Note: the PDK is modified. The flow below ran on ASAP7 with modified .lib files, in which the cells' delays, pin capacitances and power were randomly rescaled. The results are therefore not those of the original ASAP7. The other PDK files (.lef, .gds, wire RC) are unchanged.

File: src/rtl/ser_pkg.sv
// Shared types and constants for the bit serializer.
package ser_pkg;

    typedef enum logic {
        ST_IDLE  = 1'b0,
        ST_SHIFT = 1'b1
    } ser_state_e;

    localparam logic IDLE_BIT_DEFAULT = 1'b1;

    // Serial frame length in bits: data bits plus the optional parity bit.
    function automatic int unsigned frame_len(input int unsigned data_w, input bit parity_en);
        return parity_en ? data_w + 1 : data_w;
    endfunction

endpackage

File: src/rtl/bit_serializer.sv
// Parallel-in, serial-out stage: DATA_W-bit words leave on x MSB first over valid/ready.
// Define SER_PARITY_EN to append an even-parity bit after the LSB of each frame.
module bit_serializer
    import ser_pkg::*;
#(
    parameter int unsigned DATA_W   = 8,
    parameter logic        IDLE_BIT = IDLE_BIT_DEFAULT
) (
    input  logic              clk,
    input  logic              reset,
    input  logic [DATA_W-1:0] din,
    input  logic              din_valid,
    output logic              din_ready,
    output logic              x,
    output logic              busy,
    output logic              frame_done
);

`ifdef SER_PARITY_EN
    localparam bit ParityEn = 1'b1;
`else
    localparam bit ParityEn = 1'b0;
`endif
    localparam int unsigned     FrameLen = frame_len(DATA_W, ParityEn);
    localparam int unsigned     CntW     = $clog2(DATA_W + 1);
    localparam logic [CntW-1:0] LastCnt  = CntW'(FrameLen - 1);
`ifdef SER_PARITY_EN
    localparam logic [CntW-1:0] LsbCnt   = CntW'(DATA_W - 1);
`endif

    ser_state_e        state_q, state_d;
    logic [DATA_W-1:0] shift_q, shift_d;
    logic [CntW-1:0]   cnt_q, cnt_d;
    logic              x_q, x_d;
    logic              busy_q, busy_d;
    logic              done_q, done_d;
`ifdef SER_PARITY_EN
    logic              parity_q, parity_d;
`endif
    logic              last_bit;
    logic              accept;

    always_comb begin
        last_bit  = (state_q == ST_SHIFT) && (cnt_q == LastCnt);
        din_ready = !reset && ((state_q == ST_IDLE) || last_bit);
        accept    = din_valid && din_ready;

        state_d  = state_q;
        shift_d  = shift_q;
        cnt_d    = cnt_q;
        x_d      = x_q;
        busy_d   = busy_q;
`ifdef SER_PARITY_EN
        parity_d = parity_q;
`endif
        if (accept) begin
            // MSB goes straight to x; shift_q keeps the word so x_d can track shift_q[DATA_W-2].
            state_d  = ST_SHIFT;
            shift_d  = din;
            cnt_d    = '0;
            x_d      = din[DATA_W-1];
            busy_d   = 1'b1;
`ifdef SER_PARITY_EN
            parity_d = ^din;
`endif
        end else if (last_bit) begin
            state_d = ST_IDLE;
            cnt_d   = '0;
            x_d     = IDLE_BIT;
            busy_d  = 1'b0;
        end else if (state_q == ST_SHIFT) begin
            cnt_d   = cnt_q + CntW'(1);
            shift_d = shift_q << 1;
            x_d     = shift_q[DATA_W-2];
`ifdef SER_PARITY_EN
            if (cnt_q == LsbCnt) begin
                x_d = parity_q;
            end
`endif
        end

        done_d = (state_d == ST_SHIFT) && (cnt_d == LastCnt);
    end

    always_ff @(posedge clk or posedge reset) begin
        if (reset) begin
            state_q  <= ST_IDLE;
            shift_q  <= '0;
            cnt_q    <= '0;
            x_q      <= IDLE_BIT;
            busy_q   <= 1'b0;
            done_q   <= 1'b0;
`ifdef SER_PARITY_EN
            parity_q <= 1'b0;
`endif
        end else begin
            state_q  <= state_d;
            shift_q  <= shift_d;
            cnt_q    <= cnt_d;
            x_q      <= x_d;
            busy_q   <= busy_d;
            done_q   <= done_d;
`ifdef SER_PARITY_EN
            parity_q <= parity_d;
`endif
        end
    end

    assign x          = x_q;
    assign busy       = busy_q;
    assign frame_done = done_q;

endmodule

File: config.mk
export PLATFORM = asap7
export DESIGN_NAME = bit_serializer
export DESIGN_NICKNAME = d
export VERILOG_FILES = /design/src/rtl/ser_pkg.sv /design/src/rtl/bit_serializer.sv
export SDC_FILE = /design/constraint.sdc
export NUM_CORES = 1
export LEC_CHECK = 0
export ABC_AREA = 1
export BUFFER_PORTS_ARGS = -buffer_cell BUFx2_ASAP7_75t_R
export CORE_MARGIN = 1
export CORE_UTILIZATION = 36
export CORNER = TC
export CTS_CLUSTER_DIAMETER = 30
export CTS_CLUSTER_SIZE = 30
export DETAILED_ROUTE_END_ITERATION = 6
export GPL_TIMING_DRIVEN = 0
export PLACE_DENSITY = 0.55
export SLEW_MARGIN = 25
export SYNTH_ARGS = -nofsm -noshare
export SYNTH_HDL_FRONTEND = slang
export SYNTH_SLANG_ARGS = --single-unit
export TC_NLDM_LIB_FILES = /design/modified/asap7sc7p5t_AO_RVT_TT_nldm_211120.lib /design/modified/asap7sc7p5t_INVBUF_RVT_TT_nldm_220122.lib /design/modified/asap7sc7p5t_OA_RVT_TT_nldm_211120.lib /design/modified/asap7sc7p5t_SIMPLE_RVT_TT_nldm_211120.lib /design/modified/asap7sc7p5t_SEQ_RVT_TT_nldm_220123.lib
File: constraint.sdc
# times in ps, capacitances in fF
create_clock -name clk -period 856 [get_ports clk]
set_input_delay 85.6 -clock clk [delete_from_list [all_inputs] [get_ports clk]]
set_output_delay 85.6 -clock clk [all_outputs]
set_load 1 [all_outputs]
File: asap7_excerpts/config.mk
# From asap7/config.mk (excerpt)
# The design's config.mk overrides what is set with ?=.
export DONT_USE_CELLS          = *x1p*_ASAP7* *xp*_ASAP7*
export DONT_USE_CELLS          += SDF* ICG*
export IO_PLACER_H             ?= M4
export IO_PLACER_V             ?= M5
export MIN_ROUTING_LAYER       ?= M2
export MIN_CLK_ROUTING_LAYER   ?= M4
export MAX_ROUTING_LAYER       ?= M7
File: asap7_excerpts/tech.lef
# From asap7/lef/asap7_tech_1x_201209.lef (excerpt)
LAYER M2
  TYPE ROUTING ;
  DIRECTION HORIZONTAL ;
  WIDTH 0.018 ;
  PITCH 0.045 0.036 ;
END M2
LAYER M3
  TYPE ROUTING ;
  DIRECTION VERTICAL ;
  PITCH 0.036 ;
  WIDTH 0.018 ;
END M3
LAYER M4
  TYPE ROUTING ;
  DIRECTION HORIZONTAL ;
  PITCH 0.048 ;
  WIDTH 0.024 ;
END M4
LAYER M5
  TYPE ROUTING ;
  DIRECTION VERTICAL ;
  PITCH 0.048 ;
  WIDTH 0.024 ;
END M5
LAYER M6
  TYPE ROUTING ;
  DIRECTION HORIZONTAL ;
  PITCH 0.064 ;
  WIDTH 0.032 ;
END M6
LAYER M7
  TYPE ROUTING ;
  DIRECTION VERTICAL ;
  PITCH 0.064 ;
  WIDTH 0.032 ;
  TYPE ROUTING ;
  DIRECTION VERTICAL ;
END M7
# From asap7/lef/asap7sc7p5t_28_R_1x_220121a.lef (excerpt)
SITE asap7sc7p5t
  CLASS CORE ;
  SIZE 0.054 BY 0.270 ;
END asap7sc7p5t
File: asap7_excerpts/setRC.tcl
# From asap7/setRC.tcl (excerpt)
# Resistance in kohm and capacitance in fF, per um of wire. Final timing uses extracted values instead.
set_layer_rc -layer M2 -resistance 4.62311E-02 -capacitance 1.84542E-01
set_layer_rc -layer M3 -resistance 3.63251E-02 -capacitance 1.53955E-01
set_layer_rc -layer M4 -resistance 2.03083E-02 -capacitance 1.89434E-01
set_layer_rc -layer M5 -resistance 1.93005E-02 -capacitance 1.71593E-01
set_layer_rc -layer M6 -resistance 1.18619E-02 -capacitance 1.76146E-01
set_layer_rc -layer M7 -resistance 1.25311E-02 -capacitance 1.47030E-01
set_wire_rc -signal -resistance 3.23151E-02 -capacitance 1.73323E-01
set_wire_rc -clock -resistance 5.13971E-02 -capacitance 1.44549E-01
File: asap7_excerpts/modified/cells.lib
/* Modified .lib (not the original ASAP7 values) */
/* Excerpt of the modified library that the flow read. It holds, for a selection of cell families,
   the type with the most total area after synthesis of the first run. It also covers part of the
   worst setup path after layout of the first run. Some of that path's arcs have their delay table,
   with only the index points near the path's slews and loads. The other tables are samples, cut to
   their first index points. Units and nominal conditions, the same in each file, are given once.
   Everything else is left out. */
/* /design/modified/asap7sc7p5t_AO_RVT_TT_nldm_211120.lib (modified) */
library (asap7sc7p5t_AO_RVT_TT_nldm_211120) {
  delay_model : table_lookup;
  capacitive_load_unit (1,ff);
  leakage_power_unit : "1pW";
  time_unit : "1ps";
  voltage_unit : "1V";
  input_threshold_pct_fall : 50;
  input_threshold_pct_rise : 50;
  nom_voltage : 0.7;
  output_threshold_pct_fall : 50;
  output_threshold_pct_rise : 50;
  slew_lower_threshold_pct_fall : 10;
  slew_lower_threshold_pct_rise : 10;
  slew_upper_threshold_pct_fall : 90;
  slew_upper_threshold_pct_rise : 90;
  lu_table_template (delay_template_7x7_x1) {
    variable_1 : input_net_transition;
    variable_2 : total_output_net_capacitance;
  }
  power_lut_template (power_template_7x7_x1) {
    variable_1 : input_transition_time;
    variable_2 : total_output_net_capacitance;
  }
  cell (AOI211x1_ASAP7_75t_R) {
    area : 0.17496;
    leakage_power () {
      value : 112.336;
    }
    pin (Y) {
      direction : output;
      function : "(!A1 * !B * !C) + (!A2 * !B * !C)";
      max_capacitance : 46.08;
      internal_power () {
        related_pin : "C";
        when : "(!A1 * !A2 * !B)";
        rise_power (power_template_7x7_x1) {
          index_1 ("5, 10");
          index_2 ("0.72, 1.44, 2.88");
          values ( \
            "0.282581, 0.28629, 0.289532", \
            "0.27567, 0.279249, 0.284655" \
          );
        }
      }
    }
    pin (A1) {
      direction : input;
      capacitance : 0.804925;
      rise_capacitance : 0.797094;
      fall_capacitance : 0.804925;
    }
    pin (A2) {
      direction : input;
      capacitance : 0.886957;
      rise_capacitance : 0.871489;
      fall_capacitance : 0.886957;
    }
    pin (B) {
      direction : input;
      capacitance : 0.863059;
      rise_capacitance : 0.849624;
      fall_capacitance : 0.863059;
    }
    pin (C) {
      direction : input;
      capacitance : 0.944906;
      rise_capacitance : 0.944906;
      fall_capacitance : 0.94424;
    }
  }
  cell (AOI21x1_ASAP7_75t_R) {
    area : 0.11664;
    pin (Y) {
      direction : output;
      function : "(!A1 * !B) + (!A2 * !B)";
      max_capacitance : 23.04;
      timing () {
        related_pin : "A2";
        timing_sense : negative_unate;
        timing_type : combinational;
        cell_rise (delay_template_7x7_x1) {
          index_1 ("20, 40");
          index_2 ("5.76, 11.52");
          values ( \
            "36.0344, 59.6458", \
            "41.68, 65.3084" \
          );
        }
      }
    }
    pin (A1) {
      direction : input;
      capacitance : 1.09027;
      rise_capacitance : 1.07685;
      fall_capacitance : 1.09027;
    }
    pin (A2) {
      direction : input;
      capacitance : 0.944023;
      rise_capacitance : 0.944023;
      fall_capacitance : 0.943216;
    }
    pin (B) {
      direction : input;
      capacitance : 1.11168;
      rise_capacitance : 1.11168;
      fall_capacitance : 1.10975;
    }
  }
}
/* /design/modified/asap7sc7p5t_INVBUF_RVT_TT_nldm_220122.lib (modified) */
library (asap7sc7p5t_INVBUF_RVT_TT_nldm_211120) {
  lu_table_template (delay_template_7x7_x1) {
    variable_1 : input_net_transition;
    variable_2 : total_output_net_capacitance;
  }
  cell (BUFx12f_ASAP7_75t_R) {
    area : 0.26244;
    leakage_power () {
      value : 2169.14;
    }
    pin (Y) {
      direction : output;
      function : "A";
      max_capacitance : 368.64;
    }
    pin (A) {
      direction : input;
      capacitance : 1.99145;
      rise_capacitance : 1.99145;
      fall_capacitance : 1.9902;
    }
  }
  cell (BUFx2_ASAP7_75t_R) {
    area : 0.0729;
    pin (Y) {
      direction : output;
      function : "A";
      max_capacitance : 92.16;
      timing () {
        related_pin : "A";
        timing_sense : positive_unate;
        timing_type : combinational;
        cell_fall (delay_template_7x7_x1) {
          index_1 ("10, 20");
          index_2 ("1.44, 2.88");
          values ( \
            "32.0453, 36.9273", \
            "37.8965, 42.6424" \
          );
        }
      }
    }
    pin (A) {
      direction : input;
      capacitance : 0.454137;
      rise_capacitance : 0.454137;
      fall_capacitance : 0.454095;
    }
  }
  cell (BUFx6f_ASAP7_75t_R) {
    area : 0.1458;
    pin (Y) {
      direction : output;
      function : "A";
      max_capacitance : 184.32;
      timing () {
        related_pin : "A";
        timing_sense : positive_unate;
        timing_type : combinational;
        cell_rise (delay_template_7x7_x1) {
          index_1 ("40, 80, 160");
          index_2 ("5.76, 11.52");
          values ( \
            "43.2332, 50.0503", \
            "54.2255, 61.1613", \
            "68.8499, 76.1387" \
          );
        }
      }
    }
    pin (A) {
      direction : input;
      capacitance : 1.02244;
      rise_capacitance : 1.02144;
      fall_capacitance : 1.02244;
    }
  }
  cell (INVx1_ASAP7_75t_R) {
    area : 0.04374;
    leakage_power () {
      value : 85.9468;
    }
    pin (Y) {
      direction : output;
      function : "!A";
      max_capacitance : 46.08;
    }
    pin (A) {
      direction : input;
      capacitance : 0.570334;
      rise_capacitance : 0.570334;
      fall_capacitance : 0.570075;
    }
  }
  cell (INVx2_ASAP7_75t_R) {
    area : 0.05832;
    pin (Y) {
      direction : output;
      function : "!A";
      max_capacitance : 92.16;
      timing () {
        related_pin : "A";
        timing_sense : negative_unate;
        timing_type : combinational;
        cell_rise (delay_template_7x7_x1) {
          index_1 ("40, 80");
          index_2 ("1.44, 2.88, 5.76");
          values ( \
            "21.5599, 29.1211, 40.3262", \
            "29.0361, 39.5018, 55.2454" \
          );
        }
      }
    }
    pin (A) {
      direction : input;
      capacitance : 1.09739;
      rise_capacitance : 1.09739;
      fall_capacitance : 1.09628;
    }
  }
}
/* /design/modified/asap7sc7p5t_SIMPLE_RVT_TT_nldm_211120.lib (modified) */
library (asap7sc7p5t_SIMPLE_RVT_TT_nldm_211120) {
  lu_table_template (delay_template_7x7_x1) {
    variable_1 : input_net_transition;
    variable_2 : total_output_net_capacitance;
  }
  power_lut_template (power_template_7x7_x1) {
    variable_1 : input_transition_time;
    variable_2 : total_output_net_capacitance;
  }
  cell (AND2x2_ASAP7_75t_R) {
    area : 0.08748;
    leakage_power () {
      value : 212.696;
    }
    pin (Y) {
      direction : output;
      function : "(A * B)";
      max_capacitance : 92.16;
      timing () {
        related_pin : "A";
        timing_sense : positive_unate;
        timing_type : combinational;
        cell_rise (delay_template_7x7_x1) {
          index_1 ("5, 10, 20");
          index_2 ("1.44, 2.88");
          values ( \
            "22.7611, 26.9582", \
            "24.1799, 28.3643", \
            "26.8839, 31.0612" \
          );
        }
      }
    }
    pin (A) {
      direction : input;
      capacitance : 0.41566;
      rise_capacitance : 0.41566;
      fall_capacitance : 0.404289;
    }
    pin (B) {
      direction : input;
      capacitance : 0.452637;
      rise_capacitance : 0.452381;
      fall_capacitance : 0.452637;
    }
  }
  cell (NAND2x2_ASAP7_75t_R) {
    area : 0.1458;
    leakage_power () {
      value : 364.942;
    }
    pin (Y) {
      direction : output;
      function : "(!A) + (!B)";
      max_capacitance : 92.16;
      timing () {
        related_pin : "A";
        timing_sense : negative_unate;
        timing_type : combinational;
        cell_rise (delay_template_7x7_x1) {
          index_1 ("5, 10, 20");
          index_2 ("1.44, 2.88");
          values ( \
            "17.8328, 23.0853", \
            "20.7626, 25.9434", \
            "27.0678, 32.3337" \
          );
        }
      }
    }
    pin (A) {
      direction : input;
      capacitance : 1.76829;
      rise_capacitance : 1.76829;
      fall_capacitance : 1.69974;
    }
    pin (B) {
      direction : input;
      capacitance : 1.87636;
      rise_capacitance : 1.87509;
      fall_capacitance : 1.87636;
    }
  }
  cell (NOR2x1_ASAP7_75t_R) {
    area : 0.08748;
    leakage_power () {
      value : 178.897;
    }
    pin (Y) {
      direction : output;
      function : "(!A * !B)";
      max_capacitance : 46.08;
      timing () {
        related_pin : "B";
        timing_sense : negative_unate;
        timing_type : combinational;
        cell_fall (delay_template_7x7_x1) {
          index_1 ("10, 20, 40");
          index_2 ("0.72, 1.44, 2.88");
          values ( \
            "11.3261, 14.4271, 20.556", \
            "14.6026, 18.5426, 24.8338", \
            "19.0979, 24.468, 32.7554" \
          );
        }
      }
      internal_power () {
        related_pin : "B";
        rise_power (power_template_7x7_x1) {
          index_1 ("5, 10");
          index_2 ("0.72, 1.44, 2.88");
          values ( \
            "0.374053, 0.381384, 0.386651", \
            "0.362194, 0.373474, 0.376603" \
          );
        }
      }
    }
    pin (A) {
      direction : input;
      capacitance : 0.730993;
      rise_capacitance : 0.703532;
      fall_capacitance : 0.730993;
    }
    pin (B) {
      direction : input;
      capacitance : 0.742541;
      rise_capacitance : 0.742541;
      fall_capacitance : 0.740738;
    }
  }
  cell (TIEHIx1_ASAP7_75t_R) {
    area : 0.04374;
    leakage_power () {
      value : 1.28894;
    }
    pin (H) {
      direction : output;
      function : "1";
    }
  }
  cell (XNOR2x2_ASAP7_75t_R) {
    area : 0.16038;
    leakage_power () {
      value : 342.979;
    }
    pin (Y) {
      direction : output;
      function : "(A * B) + (!A * !B)";
      max_capacitance : 92.16;
      timing () {
        related_pin : "A";
        timing_sense : positive_unate;
        timing_type : combinational;
        when : "B";
        cell_rise (delay_template_7x7_x1) {
          index_1 ("5, 10, 20");
          index_2 ("1.44, 2.88");
          values ( \
            "26.5895, 31.0768", \
            "27.9914, 32.4782", \
            "30.7212, 35.1931" \
          );
        }
      }
    }
    pin (A) {
      direction : input;
      capacitance : 0.982382;
      rise_capacitance : 0.978077;
      fall_capacitance : 0.982382;
    }
    pin (B) {
      direction : input;
      capacitance : 0.949751;
      rise_capacitance : 0.949751;
      fall_capacitance : 0.844128;
    }
  }
}
/* /design/modified/asap7sc7p5t_SEQ_RVT_TT_nldm_220123.lib (modified) */
library (asap7sc7p5t_SEQ_RVT_TT_nldm_220123) {
  lu_table_template (delay_template_7x7) {
    variable_1 : input_net_transition;
    variable_2 : total_output_net_capacitance;
  }
  power_lut_template (passive_power_template_7x1) {
    variable_1 : input_transition_time;
  }
  cell (DFFASRHQNx1_ASAP7_75t_R) {
    area : 0.37908;
    leakage_power () {
      value : 562.682;
    }
    pin (QN) {
      direction : output;
      function : "IQN";
      max_capacitance : 46.08;
      timing () {
        related_pin : "CLK";
        timing_sense : non_unate;
        timing_type : rising_edge;
        cell_fall (delay_template_7x7) {
          index_1 ("40, 80");
          index_2 ("2.88, 5.76, 11.52");
          values ( \
            "87.3308, 102.379, 126.612", \
            "96.5381, 111.59, 135.827" \
          );
        }
      }
    }
    pin (CLK) {
      direction : input;
      capacitance : 0.453641;
      rise_capacitance : 0.453641;
      fall_capacitance : 0.451874;
      internal_power () {
        when : "(!D * !RESETN * !SETN * !QN)";
        rise_power (passive_power_template_7x1) {
          index_1 ("5, 10");
          values ( \
            "0.499316, 0.493882" \
          );
        }
      }
    }
    pin (D) {
      direction : input;
      capacitance : 0.550445;
      rise_capacitance : 0.550445;
      fall_capacitance : 0.54758;
    }
    pin (RESETN) {
      direction : input;
      capacitance : 0.724994;
      rise_capacitance : 0.724994;
      fall_capacitance : 0.722578;
    }
    pin (SETN) {
      direction : input;
      capacitance : 1.05786;
      rise_capacitance : 1.0557;
      fall_capacitance : 1.05786;
    }
    ff (IQN,IQNN) {
      clear : "!SETN";
      clocked_on : "CLK";
      next_state : "!D";
      preset : "!RESETN";
    }
  }
}
The following results are with the modified .lib, not the original.
Yosys cells after proc, flatten, opt, wreduce, memory -nomap -nowiden

Cells that the tools add are included.

$add $sub $neg: 1
Equal/unequal tests: 3
Multiplexer cells: 13
Bitwise operators: 1
Reduce and logical (&&, ||, !) cells: 10

Operators by type and width:

| kind                | count |
|---|---|
| $mux 7              | 3 |
| $mux 4              | 3 |
| $eq 4x3->1 const B  | 2 |
| $mux 1              | 7 |
| $add 4x1->4 const B | 1 |
| $logic_and 1x1->1   | 4 |
| $reduce_bool 2->1   | 2 |
| $reduce_bool 3->1   | 1 |
| $ne 2x1->1 const B  | 1 |
| $reduce_and 2->1    | 1 |
| $logic_not 1->1     | 1 |
| $logic_or 1x1->1    | 1 |
| $not 1->1           | 1 |

Bits in registers: 15
Input port bits: 11
Output and inout port bits: 4

Depth between registers and ports, before layout

Gate-level depths: netlist of the first run.

Depth in word-level cells: 8
Depth in mapped cells: 8

Least setup slack after synthesis of the first run

OpenSTA, ideal clock, no wires.

Path kind: register to output
Start point: reg cnt_q[3]
End point: out din_ready
Data arrival time: 228.3 ps
Data required time: 770.4 ps
Path slack: 542.1 ps
Cell stages (with the launch flop): 6
Path through: DFFASRHQNx1 > INVx2 > NOR2x1 > AOI21x1 > BUFx6f > NOR2x1

Longest elaborated chain between the ends: 4

Ends and longest elaborated chain:

| what                   | line                 | RTL |
|---|---|---|
| from (decl)            | bit_serializer.sv:33 | `logic [CntW-1:0] cnt_q, cnt_d;` |
| from (signal assigned) | bit_serializer.sv:99 | `cnt_q <= cnt_d;` |
| $eq 4x3->1             | bit_serializer.sv:44 | `last_bit = (state_q == ST_SHIFT) && (cnt_q == LastCnt);` |
| $logic_and 1x1->1      | bit_serializer.sv:44 |  |
| $logic_or 1x1->1       | bit_serializer.sv:45 | `din_ready = !reset && ((state_q == ST_IDLE) \|\| last_bit);` |
| $logic_and 1x1->1      | bit_serializer.sv:45 |  |
| to (decl)              | bit_serializer.sv:13 | `output logic din_ready,` |

Every way passes these cells.

Worst setup path in the final report of the first run

Ends and elaborated chain as after synthesis.

Cells and area after synthesis of the first run, for the excerpt's cell types

Instances and area:

| cell type                    | count | area of all instances (um^2) |
|---|---|---|
| DFFASRHQNx1                  | 15    | 5.686 |
| AOI211x1                     | 7     | 1.225 |
| AOI21x1                      | 10    | 1.166 |
| NOR2x1                       | 12    | 1.050 |
| INVx1                        | 22    | 0.962 |
| AND2x2                       | 10    | 0.875 |
| NAND2x2                      | 5     | 0.729 |
| BUFx12f                      | 1     | 0.262 |
| INVx2                        | 3     | 0.175 |
| XNOR2x2                      | 1     | 0.160 |
| BUFx6f                       | 1     | 0.146 |
| BUFx2                        | 1     | 0.073 |
| TIEHIx1                      | 1     | 0.044 |
| types not in the excerpt (5) | 8     | 1.123 |
| total                        | 97    | 13.676 |

Slew, load and delay along the final worst setup path of the first run

Loads are pin plus wire capacitance. Wire resistance can move a delay away from a plain table lookup.

Path kind: register to output
Clock arrival at the launching flip-flop: 68.7 ps

Arcs:

| cell type   | arc       | edge in and out | wire delay to the input (ps) | input slew (ps) | fanout | load capacitance (fF) | arc delay (ps) | arrival at the output (ps) |
|---|---|---|---|---|---|---|---|---|
| DFFASRHQNx1 | CLK -> QN | rise -> fall    | 0.0                          | 40.9            | 4      | 4.48                  | 95.7           | 164.4 |
| INVx2       | A -> Y    | fall -> rise    | 0.3                          | 57.0            | 1      | 0.87                  | 21.3           | 186.0 |
| NOR2x1      | B -> Y    | rise -> fall    | 0.1                          | 23.6            | 1      | 1.04                  | 17.3           | 203.4 |
| AOI21x1     | A2 -> Y   | fall -> rise    | 0.1                          | 23.5            | 9      | 8.36                  | 47.1           | 250.6 |
| BUFx6f      | A -> Y    | rise -> rise    | 1.1                          | 89.7            | 10     | 9.88                  | 60.6           | 312.3 |
| NOR2x1      | B -> Y    | rise -> fall    | 0.9                          | 34.0            | 1      | 0.71                  | 17.6           | 330.9 |
| BUFx2       | A -> Y    | fall -> fall    | 0.1                          | 19.7            | 1      | 1.10                  | 36.6           | 367.5 |

Data arrival time: 367.6 ps
Data required time: 770.4 ps
Path slack: 402.8 ps

The following results are with the modified .lib, not the original.
==> impl_metrics.json, run 1 <==
{
  "placed_cell_area_um2": 16.5,
  "cpMaxStageDelayCell": "DFFASRHQNx1",
  "power_leakage_nw": 20.2,
  "dp_hpwl_um": 151,
  "hold_viol_final": 0,
  "synth_fa_ha_area_share_pct": 0,
  "drv_slew": 0,
  "wire_per_inst_um": 1.17,
  "timing.rr.end": "frame_done",
  "syn_area_per_cell_um2": 0.141,
  "min_path_type": "in2reg",
  "status": "completed",
  "p_per_area_mw_per_mm2": 8030,
  "relSlewSlack_pct": 54.9,
  "ff2ff_setup_slack_ps": 534,
  "core_area_um2": 36.2,
  "final_cell_area_um2": 16.8,
  "yosys.area_share.simple_pct": 25.2,
  "final.min_clock_period_ps": 453,
  "numCtsBuffers": 3,
  "h-tree-depth": 1,
  "die_x_um": 8.16,
  "drt-vias-per-instance": 4.74,
  "cp-endpoint": "din_ready",
  "io_buffers": 13,
  "synthCells": 97,
  "max_stage_delay_ps": 96,
  "syn_to_final_growth_pct": 22.9,
  "synth-xor-area-share_pct": 2.35,
  "yosys_warnings": 1,
  "drt_iter0_markers": 27,
  "gp_congestion": 0.458,
  "timing.fmax_ghz": 2.21,
  "final_nets": 140,
  "cts_tree": "built",
  "wl_um": 201,
  "post_cts_resized": 0,
  "cpLargestDelayFamily": "buffers and inverters",
  "critPathMostFrequentCell": "NOR2x1",
  "rr_worst_depth": 7,
  "worst-path-stages": 6,
  "track_usage_pct": 4.45,
  "r2r-start": "cnt_q[3]",
  "synthDistinctLibCells": 18,
  "critPathArrivalTime_ps": 368,
  "cts.sinks": 15,
  "fin_setup_tns_ps": 0,
  "skew_ps": 5.81,
  "ctsLongestPathBuffers": 2,
  "tightest_slew_ps": 144,
  "wl_m3_um": 99,
  "finalWorstSetupSlack_ps": 403,
  "initial_utilization_pct": 37.7,
  "peakVddDrop_v": 0.00159,
  "fin_crit_sh_pct": 52.9,
  "setup_viol": 0,
  "grt_overflow": 0,
  "critical_path_required_ps": 770,
  "m4_length_um": 11,
  "grt_pass1_wl_um": 376,
  "crit_chain": "INVx2 -> NOR2x1 -> AOI21x1 -> BUFx6f -> NOR2x1 -> BUFx2",
  "max_cap_violations": 0,
  "ys_seq_area_share_pct": 41.6,
  "grt_max_degree": 24,
  "worstSkewPairLatency_ps": 70,
  "clockRootBuffer": "BUFx2",
  "crit_start": "cnt_q[3]",
  "antenna_left": 0,
  "synth_comb_area_leader": "simple AND/OR/NAND/NOR gates",
  "criticalPathCategory": "reg2out",
  "post-route-util_pct": 46.4,
  "dpl.cell_count": 168,
  "post-place-ws_ps": 481,
  "rsz0062_at_grt": "no",
  "drive_above_1_share_pct": 32.0,
  "synth_seq_cells": 15,
  "timing.hold.ws_ps": 37.1,
  "cp_max_fo": 10,
  "power_mw": 0.135,
  "start_kind": "flop",
  "dieArea_um2": 66.6,
  "antenna_cells": 0,
  "synth_compound_gate_area_share_pct": 18.8,
  "wl_m2_um": 81,
  "path_clk_slew_ps": 41,
  "rows": 22,
  "num_io_pins": 15,
  "finalNonFillerCells": 172,
  "vias": 815,
  "grt_pass1_vias": 869,
  "crit_buf_inv": 3,
  "cp-end-kind": "output pin",
  "synth_area_um2": 13.7,
  "drc": 0,
  "cts_setup_buffers": 0,
  "die_h_um": 8.16,
  "drt_first_pass_iters": 2,
  "hold_buffers": 0
}
## report_power, final
group	total [mW]	internal (mW)	switching (mW)
clock network	0.0116	0.00517	0.00641
registers	0.0611	0.0551	0.00595
logic	0.0624	0.0341	0.0283
total	0.135	0.0944	0.0407
## worst min path at each step
| stage | end | startpoint | slack [ps] | cells after the start |
|---|---|---|---|---|
| after floorplan | shift_q[0] | shift_q[0] | 78 | 2 |
| after detailed placement | shift_q[0] | shift_q[0] | 82 | 2 |
| after global placement | shift_q[0] | shift_q[0] | 81 | 2 |
| final | shift_q[0] | din[0] | 37 | 2 |
| after CTS | shift_q[0] | din[0] | 35 | 2 |
| after global routing | shift_q[0] | din[0] | 33 | 2 |
## Yosys cell counts
cell type | number | area share (%)
AND2x2 | 10 | 6.4
AO21x1 | 2 | 1.3
AOI211x1 | 7 | 9.0
AOI21x1 | 10 | 8.5
BUFx12f | 1 | 1.9
BUFx2 | 1 | 0.53
BUFx6f | 1 | 1.1
DFFASRHQNx1 | 15 | 42
INVx1 | 22 | 7.0
INVx2 | 3 | 1.3
NAND2x1 | 2 | 1.3
NAND2x2 | 5 | 5.3
NOR2x1 | 12 | 7.7
NOR3x1 | 2 | 2.3
NOR3x2 | 1 | 2.1
TIEHIx1 | 1 | 0.32
XNOR2x2 | 1 | 1.2
XOR2x2 | 1 | 1.2
## cells in the final DEF, fill, tap and decap left out
| cell | synthesis | routed |
|---|---|---|
| AOI211x1 | 7 | 7 |
| AOI21x1 | 10 | 10 |
| BUFx12f | 1 | 1 |
| TIEHIx1 | 1 | 15 |
| XNOR2x2 | 1 | 1 |
| NAND2x1 | 2 | 2 |
| XOR2x2 | 1 | 1 |
| NOR2x1 | 12 | 12 |
| NOR3x2 | 1 | 1 |
| BUFx2 | 1 | 18 |
| BUFx6f | 1 | 1 |
| DFFASRHQNx1 | 15 | 15 |
| AO21x1 | 2 | 2 |
| INVx2 | 3 | 3 |
| INVx1 | 22 | 22 |
| AND2x2 | 10 | 10 |
| NAND2x2 | 5 | 5 |
| NOR3x1 | 2 | 2 |
## state kept, by name (all words and copies together), names as in the netlist
register / count
busy: 1
state_q: 1
shift_q: 7
x: 1
cnt_q: 4
frame_done: 1
## final cells by class
class / instances / area, um2
multi-input combinational: 53 / 6.33
tie: 15 / 0.656
clock buffer: 4 / 0.292
timing repair buffer: 13 / 0.948
buffer: 3 / 0.481
inverter: 25 / 1.14
fill: 185 / 19.4
tap: 44 / 1.28
sequential: 15 / 5.69
## routing by layer
layer  track usage [%]  part of all wire, %  vias up
M1                   -                    -      336
M3                8.44                   49       28
M2                9.91                   40      441
M6                   0                    0        0
M4                1.30                  5.5       10
M5                2.27                  4.0        0
M7                   0                    0        -
## worst register-to-register path: stages (launching register included)
cell and delay [ps]:
DFFASRHQNx1 96, INVx2 22, NOR2x1 17, AOI21x1 47
BUFx6f 62, NAND2x1 24, NOR3x1 17, AND2x2 26
## logic make-up (layout without fill, tap and decap cells)
kind of cell / count (synthesis) / in the layout
and+or+nand+nor: 32 / 32
other: 1 / 15
xor gates and xnor gates: 2 / 2
DFF: 15 / 15
buffers and inverters: 28 / 45
AOI/OAI and AO/OA: 19 / 19
(Power assumes the default switching activity.)
==> run 2, diff against run 1 <==
Clock period 856 ps to 450 ps, I/O delays scaled along.
The following results are with the modified .lib, not the original.
==> run 2 against run 1 <==
- final area is 2.2% higher
- sequential power grew 90%
- core utilization increased by 1.0 points
- sequential share of layout area fell by 0.72 points
- via count rose by 4.0%
- routed wire length is 1.0% higher
- worst hold slack worse by 35 ps
- combinational power up 91%
- clock skew is 1.3 ps lower
- largest cell class unchanged
==> impl_metrics.json, run 2 (same netlist as run 1, synthesis figures left out) <==
{
  "final.min_clock_period_ps": 415,
  "wl_m3_um": 99,
  "status": "completed",
  "ctsLongestPathBuffers": 2,
  "io_buffers": 13,
  "start_kind": "flop",
  "dp_hpwl_um": 151,
  "power_leakage_nw": 21.1,
  "drt_first_pass_iters": 2,
  "drt-vias-per-instance": 4.79,
  "dieArea_um2": 66.6,
  "rows": 22,
  "p_per_area_mw_per_mm2": 15000,
  "m4_length_um": 12,
  "p_sw_mw": 0.0780,
  "drt_iter0_markers": 27,
  "tightest_slew_ps": 145,
  "antenna_cells": 0,
  "fin_setup_tns_ps": 0,
  "drive_above_1_share_pct": 34.6,
  "cts.sinks": 15,
  "combPwrFrac_pct": 46.3,
  "hold_viol_final": 0,
  "rsz0062_at_grt": "no",
  "die_h_um": 8.16,
  "netSwitchingFraction_pct": 30.2,
  "peakVddDrop_v": 0.00301,
  "p_int_mw": 0.180,
  "skew_ps": 4.49,
  "numCtsBuffers": 3,
  "cp-end-kind": "output pin",
  "max_cap_violations": 0,
  "wire_per_inst_um": 1.15,
  "pwr-share-clk_pct": 8.7,
  "critPathArrivalTime_ps": 370,
  "largest_reg_flops": 7,
  "multi_input_area_um2": 6.33,
  "antenna_left": 0,
  "grt_max_degree": 24,
  "reg.largest.list": "shift_q x7, cnt_q x4",
  "initial_utilization_pct": 37.7,
  "die_x_um": 8.16,
  "track_usage_pct": 4.45,
  "nFillCells": 184,
  "grt_overflow": 0,
  "setup_viol": 0,
  "gp_congestion": 0.458,
  "min_path_type": "in2reg",
  "grt_pass1_wl_um": 376,
  "worstSkewPairLatency_ps": 70,
  "power_mw": 0.258,
  "seq_area_um2": 5.69,
  "grt_pass1_vias": 869,
  "p_seq_share_pct": 45.0,
  "syn_to_final_growth_pct": 25.6,
  "criticalPathCategory": "reg2out",
  "drc": 0,
  "final_nets": 145,
  "vias": 848,
  "num_io_pins": 15,
  "path_clk_slew_ps": 44,
  "clockRootBuffer": "BUFx2",
  "fin_crit_sh_pct": 92.2,
  "cp_max_fo": 10,
  "final_cell_mix": "23 x BUFx2, 22 x INVx1, 15 x DFFASRHQNx1, 15 x TIEHIx1, 12 x NOR2x1",
  "largest-register": "shift_q",
  "wl_m2_um": 83,
  "drv_slew": 0,
  "layout_commonest_cell": "BUFx2",
  "wl_um": 203,
  "core_area_um2": 36.2,
  "h-tree-depth": 1,
  "cts_tree": "built",
  "critical_path_required_ps": 405,
  "relSlewSlack_pct": 54.6,
  "timing.fmax_ghz": 2.41
}
-- run 2: cell count changes in the layout (fill, tap and decap cells not counted), sizes merged --
| cell | delta |
|---|---|
| BUF | +5 |
-- run 2: worst max-delay path, cell delays in order, from the launching register on --
cell and delay [ps]:
DFFASRHQNx1 96, INVx2 21, NOR2x1 17, AOI21x1 47, BUFx6f 61, NOR2x1 18
BUFx2 37
-- run 2: path summary, 6_finish.rpt --
| check | startpoint | to | slack, ps | cells after the start |
|---|---|---|---|---|
| hold / removal | din[1] | shift_q[1] | 2 | 3 |
| max in group asynchronous | reset | x | 350 | 2 |
| min in group asynchronous | reset | shift_q[2] | 22 | 2 |
| setup reg to reg | cnt_q[3] | shift_q[2] | 128 | 7 |
| setup / recovery | cnt_q[3] | din_ready | 35 | 6 |
| hold reg to reg | shift_q[0] | shift_q[0] | 79 | 2 |
-- run 2: final cells by class --
class / instances / share of cell area (%)
tie cells: 15 / 3.82
well taps: 44 / 7.47
plain buffers: 3 / 2.80
multi-input cells: 53 / 36.8
repair buffers: 18 / 7.64
flip-flops and latches: 15 / 33.1
inverters: 25 / 6.62
clock buffers: 4 / 1.70
-- run 2: power groups by stage --
stage | logic (mW) | clock network [mW] | registers (mW)
2_1_floorplan | 0.106 | 0 | 0.118
3_3_place_gp | 0.119 | 0 | 0.119
3_5_place_dp | 0.120 | 0 | 0.119
4_1_cts | 0.121 | 0.0226 | 0.116
5_1_grt | 0.126 | 0.0238 | 0.117
6_report | 0.119 | 0.0225 | 0.116
-- run 2: what timing repair did --
item,CTS,global route
hold endpoints to repair,2,3
hold buffers,2,3
resized for setup,0,0
setup buffers,0,0
-- run 2: metal layers --
layer / up-vias / global-route usage (%) / share of wire, %
M2: 463 / 9.91 / 41
M7: - / 0 / 0
M5: 0 / 2.27 / 4.4
M4: 10 / 1.30 / 5.9
M1: 346 / - / -
M6: 0 / 0 / 0
M3: 29 / 8.44 / 49
-- run 2: through the flow --
stage          utilization (%)  instances  worst slack (ps)  hold WS, ps  area, um2
2_1_floorplan                -        111               156         52.8       14.3
3_3_place_gp              45.6        168               116         80.0       16.5
3_5_place_dp              45.6        168               116         80.1       16.5
4_1_cts                   46.8        174              30.4        0.906       17.0
5_1_grt                   47.4        177              15.0        0.941       17.2
6_report                  47.4        177              35.2         1.64       17.2
==> run 3, diff against run 2 <==
--- a/config.mk
+++ b/config.mk
@@ -8,5 +8,4 @@
 export ABC_AREA = 1
 export BUFFER_PORTS_ARGS = -buffer_cell BUFx2_ASAP7_75t_R
-export CORE_MARGIN = 1
 export CORE_UTILIZATION = 36
 export CORNER = TC
==> constraint.sdc (replaced) <==
# times in ps, capacitances in fF
create_clock -name clk -period 450 [get_ports clk]
set_input_delay 22.5 -clock clk [delete_from_list [all_inputs] [get_ports clk]]
set_output_delay 22.5 -clock clk [all_outputs]
set_load 1 [all_outputs]
The following results are with the modified .lib, not the original.
==> run 3 against run 2 <==
- the run now ends with negative hold slack unresolved
- cell count up 2.3%
- register-to-register slack about the same
- flip-flop and latch count unchanged
- via count up 0.24%
- combinational power about the same
- sequential power about the same
- power up 0.17%
- worst hold slack worse by 2.0 ps
- clock skew up 0.074 ps
- non-clock buffer count up 4
- routed wire length up 1.5%
- highest routed layer unchanged
==> impl_metrics.json, run 3 (same netlist as run 1, synthesis figures left out) <==
{
  "status": "finished with violations",
  "violations": "negative hold slack",
  "initial_utilization_pct": 37.7,
  "grt_overflow": 0,
  "hold_viol_final": 2,
  "post-place-ws_ps": 129,
  "rsz0062_at_grt": "no",
  "cts_setup_buffers": 0,
  "final_cell_area_um2": 17.5,
  "largest-register": "shift_q",
  "worstSkewPairLatency_ps": 70,
  "ctsLongestPathBuffers": 2,
  "critical_path_required_ps": 428,
  "die_h_um": 8.16,
  "reg.largest.list": "shift_q x7, cnt_q x4",
  "drv_slew": 0,
  "timing.fmax_ghz": 2.55,
  "critPathArrivalTime_ps": 369,
  "rr_worst_depth": 7,
  "grt_max_degree": 24,
  "wl_um": 206,
  "skew_ps": 4.56,
  "dp_hpwl_um": 151,
  "antenna_left": 0,
  "drt_iter0_markers": 33,
  "num_io_pins": 15,
  "rows": 22,
  "clockRootBuffer": "BUFx2",
  "power_mw": 0.259,
  "finalWorstSetupSlack_ps": 58.4,
  "tightest_slew_ps": 144,
  "fin_setup_tns_ps": 0,
  "gp_congestion": 0.458,
  "track_usage_pct": 4.49,
  "die_x_um": 8.16,
  "grt-busiest-layer": "M2",
  "wire_per_inst_um": 1.14,
  "peakVddDrop_v": 0.00301,
  "post-route-util_pct": 48.2,
  "power_leakage_nw": 21.8,
  "multi_input_area_um2": 6.33,
  "ff2ff_setup_slack_ps": 129,
  "layout_commonest_cell": "BUFx2",
  "grt_pass1_vias": 894,
  "path_clk_slew_ps": 44,
  "vias": 850,
  "max_cap_violations": 0,
  "globalRoutem3Util_pct": 8.59,
  "grt_pass1_wl_um": 381,
  "cts_tree": "built",
  "largest_reg_flops": 7,
  "nFillCells": 188,
  "antenna_cells": 0,
  "timing.rr.end": "shift_q[2]",
  "final_nets": 149,
  "cp_max_fo": 10,
  "setup_viol": 0,
  "timing.hold.ws_ps": -0.406,
  "cts.sinks": 15,
  "use_m4_pct": 1.42,
  "drive_above_1_share_pct": 36.5,
  "core_area_um2": 36.2,
  "h-tree-depth": 1,
  "cp-end-kind": "output pin",
  "start_kind": "flop",
  "placed_cell_area_um2": 16.5,
  "final.min_clock_period_ps": 392,
  "dieArea_um2": 66.6,
  "seq_area_um2": 5.69,
  "m2_usage_pct": 9.85,
  "final_cell_mix": "27 x BUFx2, 22 x INVx1, 15 x DFFASRHQNx1, 15 x TIEHIx1, 12 x NOR2x1",
  "fin_crit_sh_pct": 87.0,
  "numCtsBuffers": 3,
  "post_cts_resized": 0,
  "min_path_type": "in2async",
  "relSlewSlack_pct": 55.0,
  "drt_first_pass_iters": 2,
  "drc": 0,
  "criticalPathCategory": "reg2out",
  "p_per_area_mw_per_mm2": 14800,
  "drt-vias-per-instance": 4.70,
  "io_buffers": 13,
  "syn_to_final_growth_pct": 27.7,
  "r2r-start": "cnt_q[3]"
}
run 3: repair_timing:
item | in CTS | in global routing
setup endpoints to repair | 0 | 0
hold endpoints to repair | 8 | 1
hold buffers | 8 | 1
run 3: worst max-delay path, stage by stage, from the launching register on:
cell,delay [ps]
DFFASRHQNx1,96
INVx2,21
NOR2x1,17
AOI21x1,47
BUFx6f,61
NOR2x1,18
BUFx2,37
run 3: power by group:
part | internal [mW] | total [mW] | switching (mW) | leakage, nW
combinational | 0.0659 | 0.120 | 0.0540 | 16.3
sequential | 0.105 | 0.116 | 0.0113 | 4.75
clock | 0.00985 | 0.0225 | 0.0126 | 0.723
run 3: worst max-delay path by stage:
stage / slack [ps] / to / start
2_1_floorplan: 156 / frame_done / cnt_q[3]
3_3_place_gp: 128 / frame_done / cnt_q[3]
3_5_place_dp: 129 / frame_done / cnt_q[3]
4_1_cts: 53 / din_ready / cnt_q[3]
5_1_grt: 37 / din_ready / cnt_q[3]
6_report: 58 / din_ready / cnt_q[3]
run 3: through the flow:
stage / hold WS (ps) / cells
2_1_floorplan: 30.3 / 111
3_3_place_gp: 57.5 / 168
3_5_place_dp: 57.6 / 168
4_1_cts: 0.341 / 180
5_1_grt: 1.30 / 181
6_report: -0.406 / 181
run 3: layout make-up:
cell class	instances	share of cell area (%)
multi-input cells	53	36.2
flip-flops and latches	15	32.6
repair buffers	22	9.18
well taps	44	7.35
inverters	25	6.51
tie cells	15	3.76
plain buffers	3	2.75
clock buffers	4	1.67
run 3: layer usage:
layer  wire, um  vias to the layer above  part of all wire (%)
M3          100                       27                    49
M4           11                       10                   5.3
M7            0                        -                     0
M2           84                      459                    41
M6            0                        0                     0
M5            9                        0                   4.4
M1            -                      354                     -
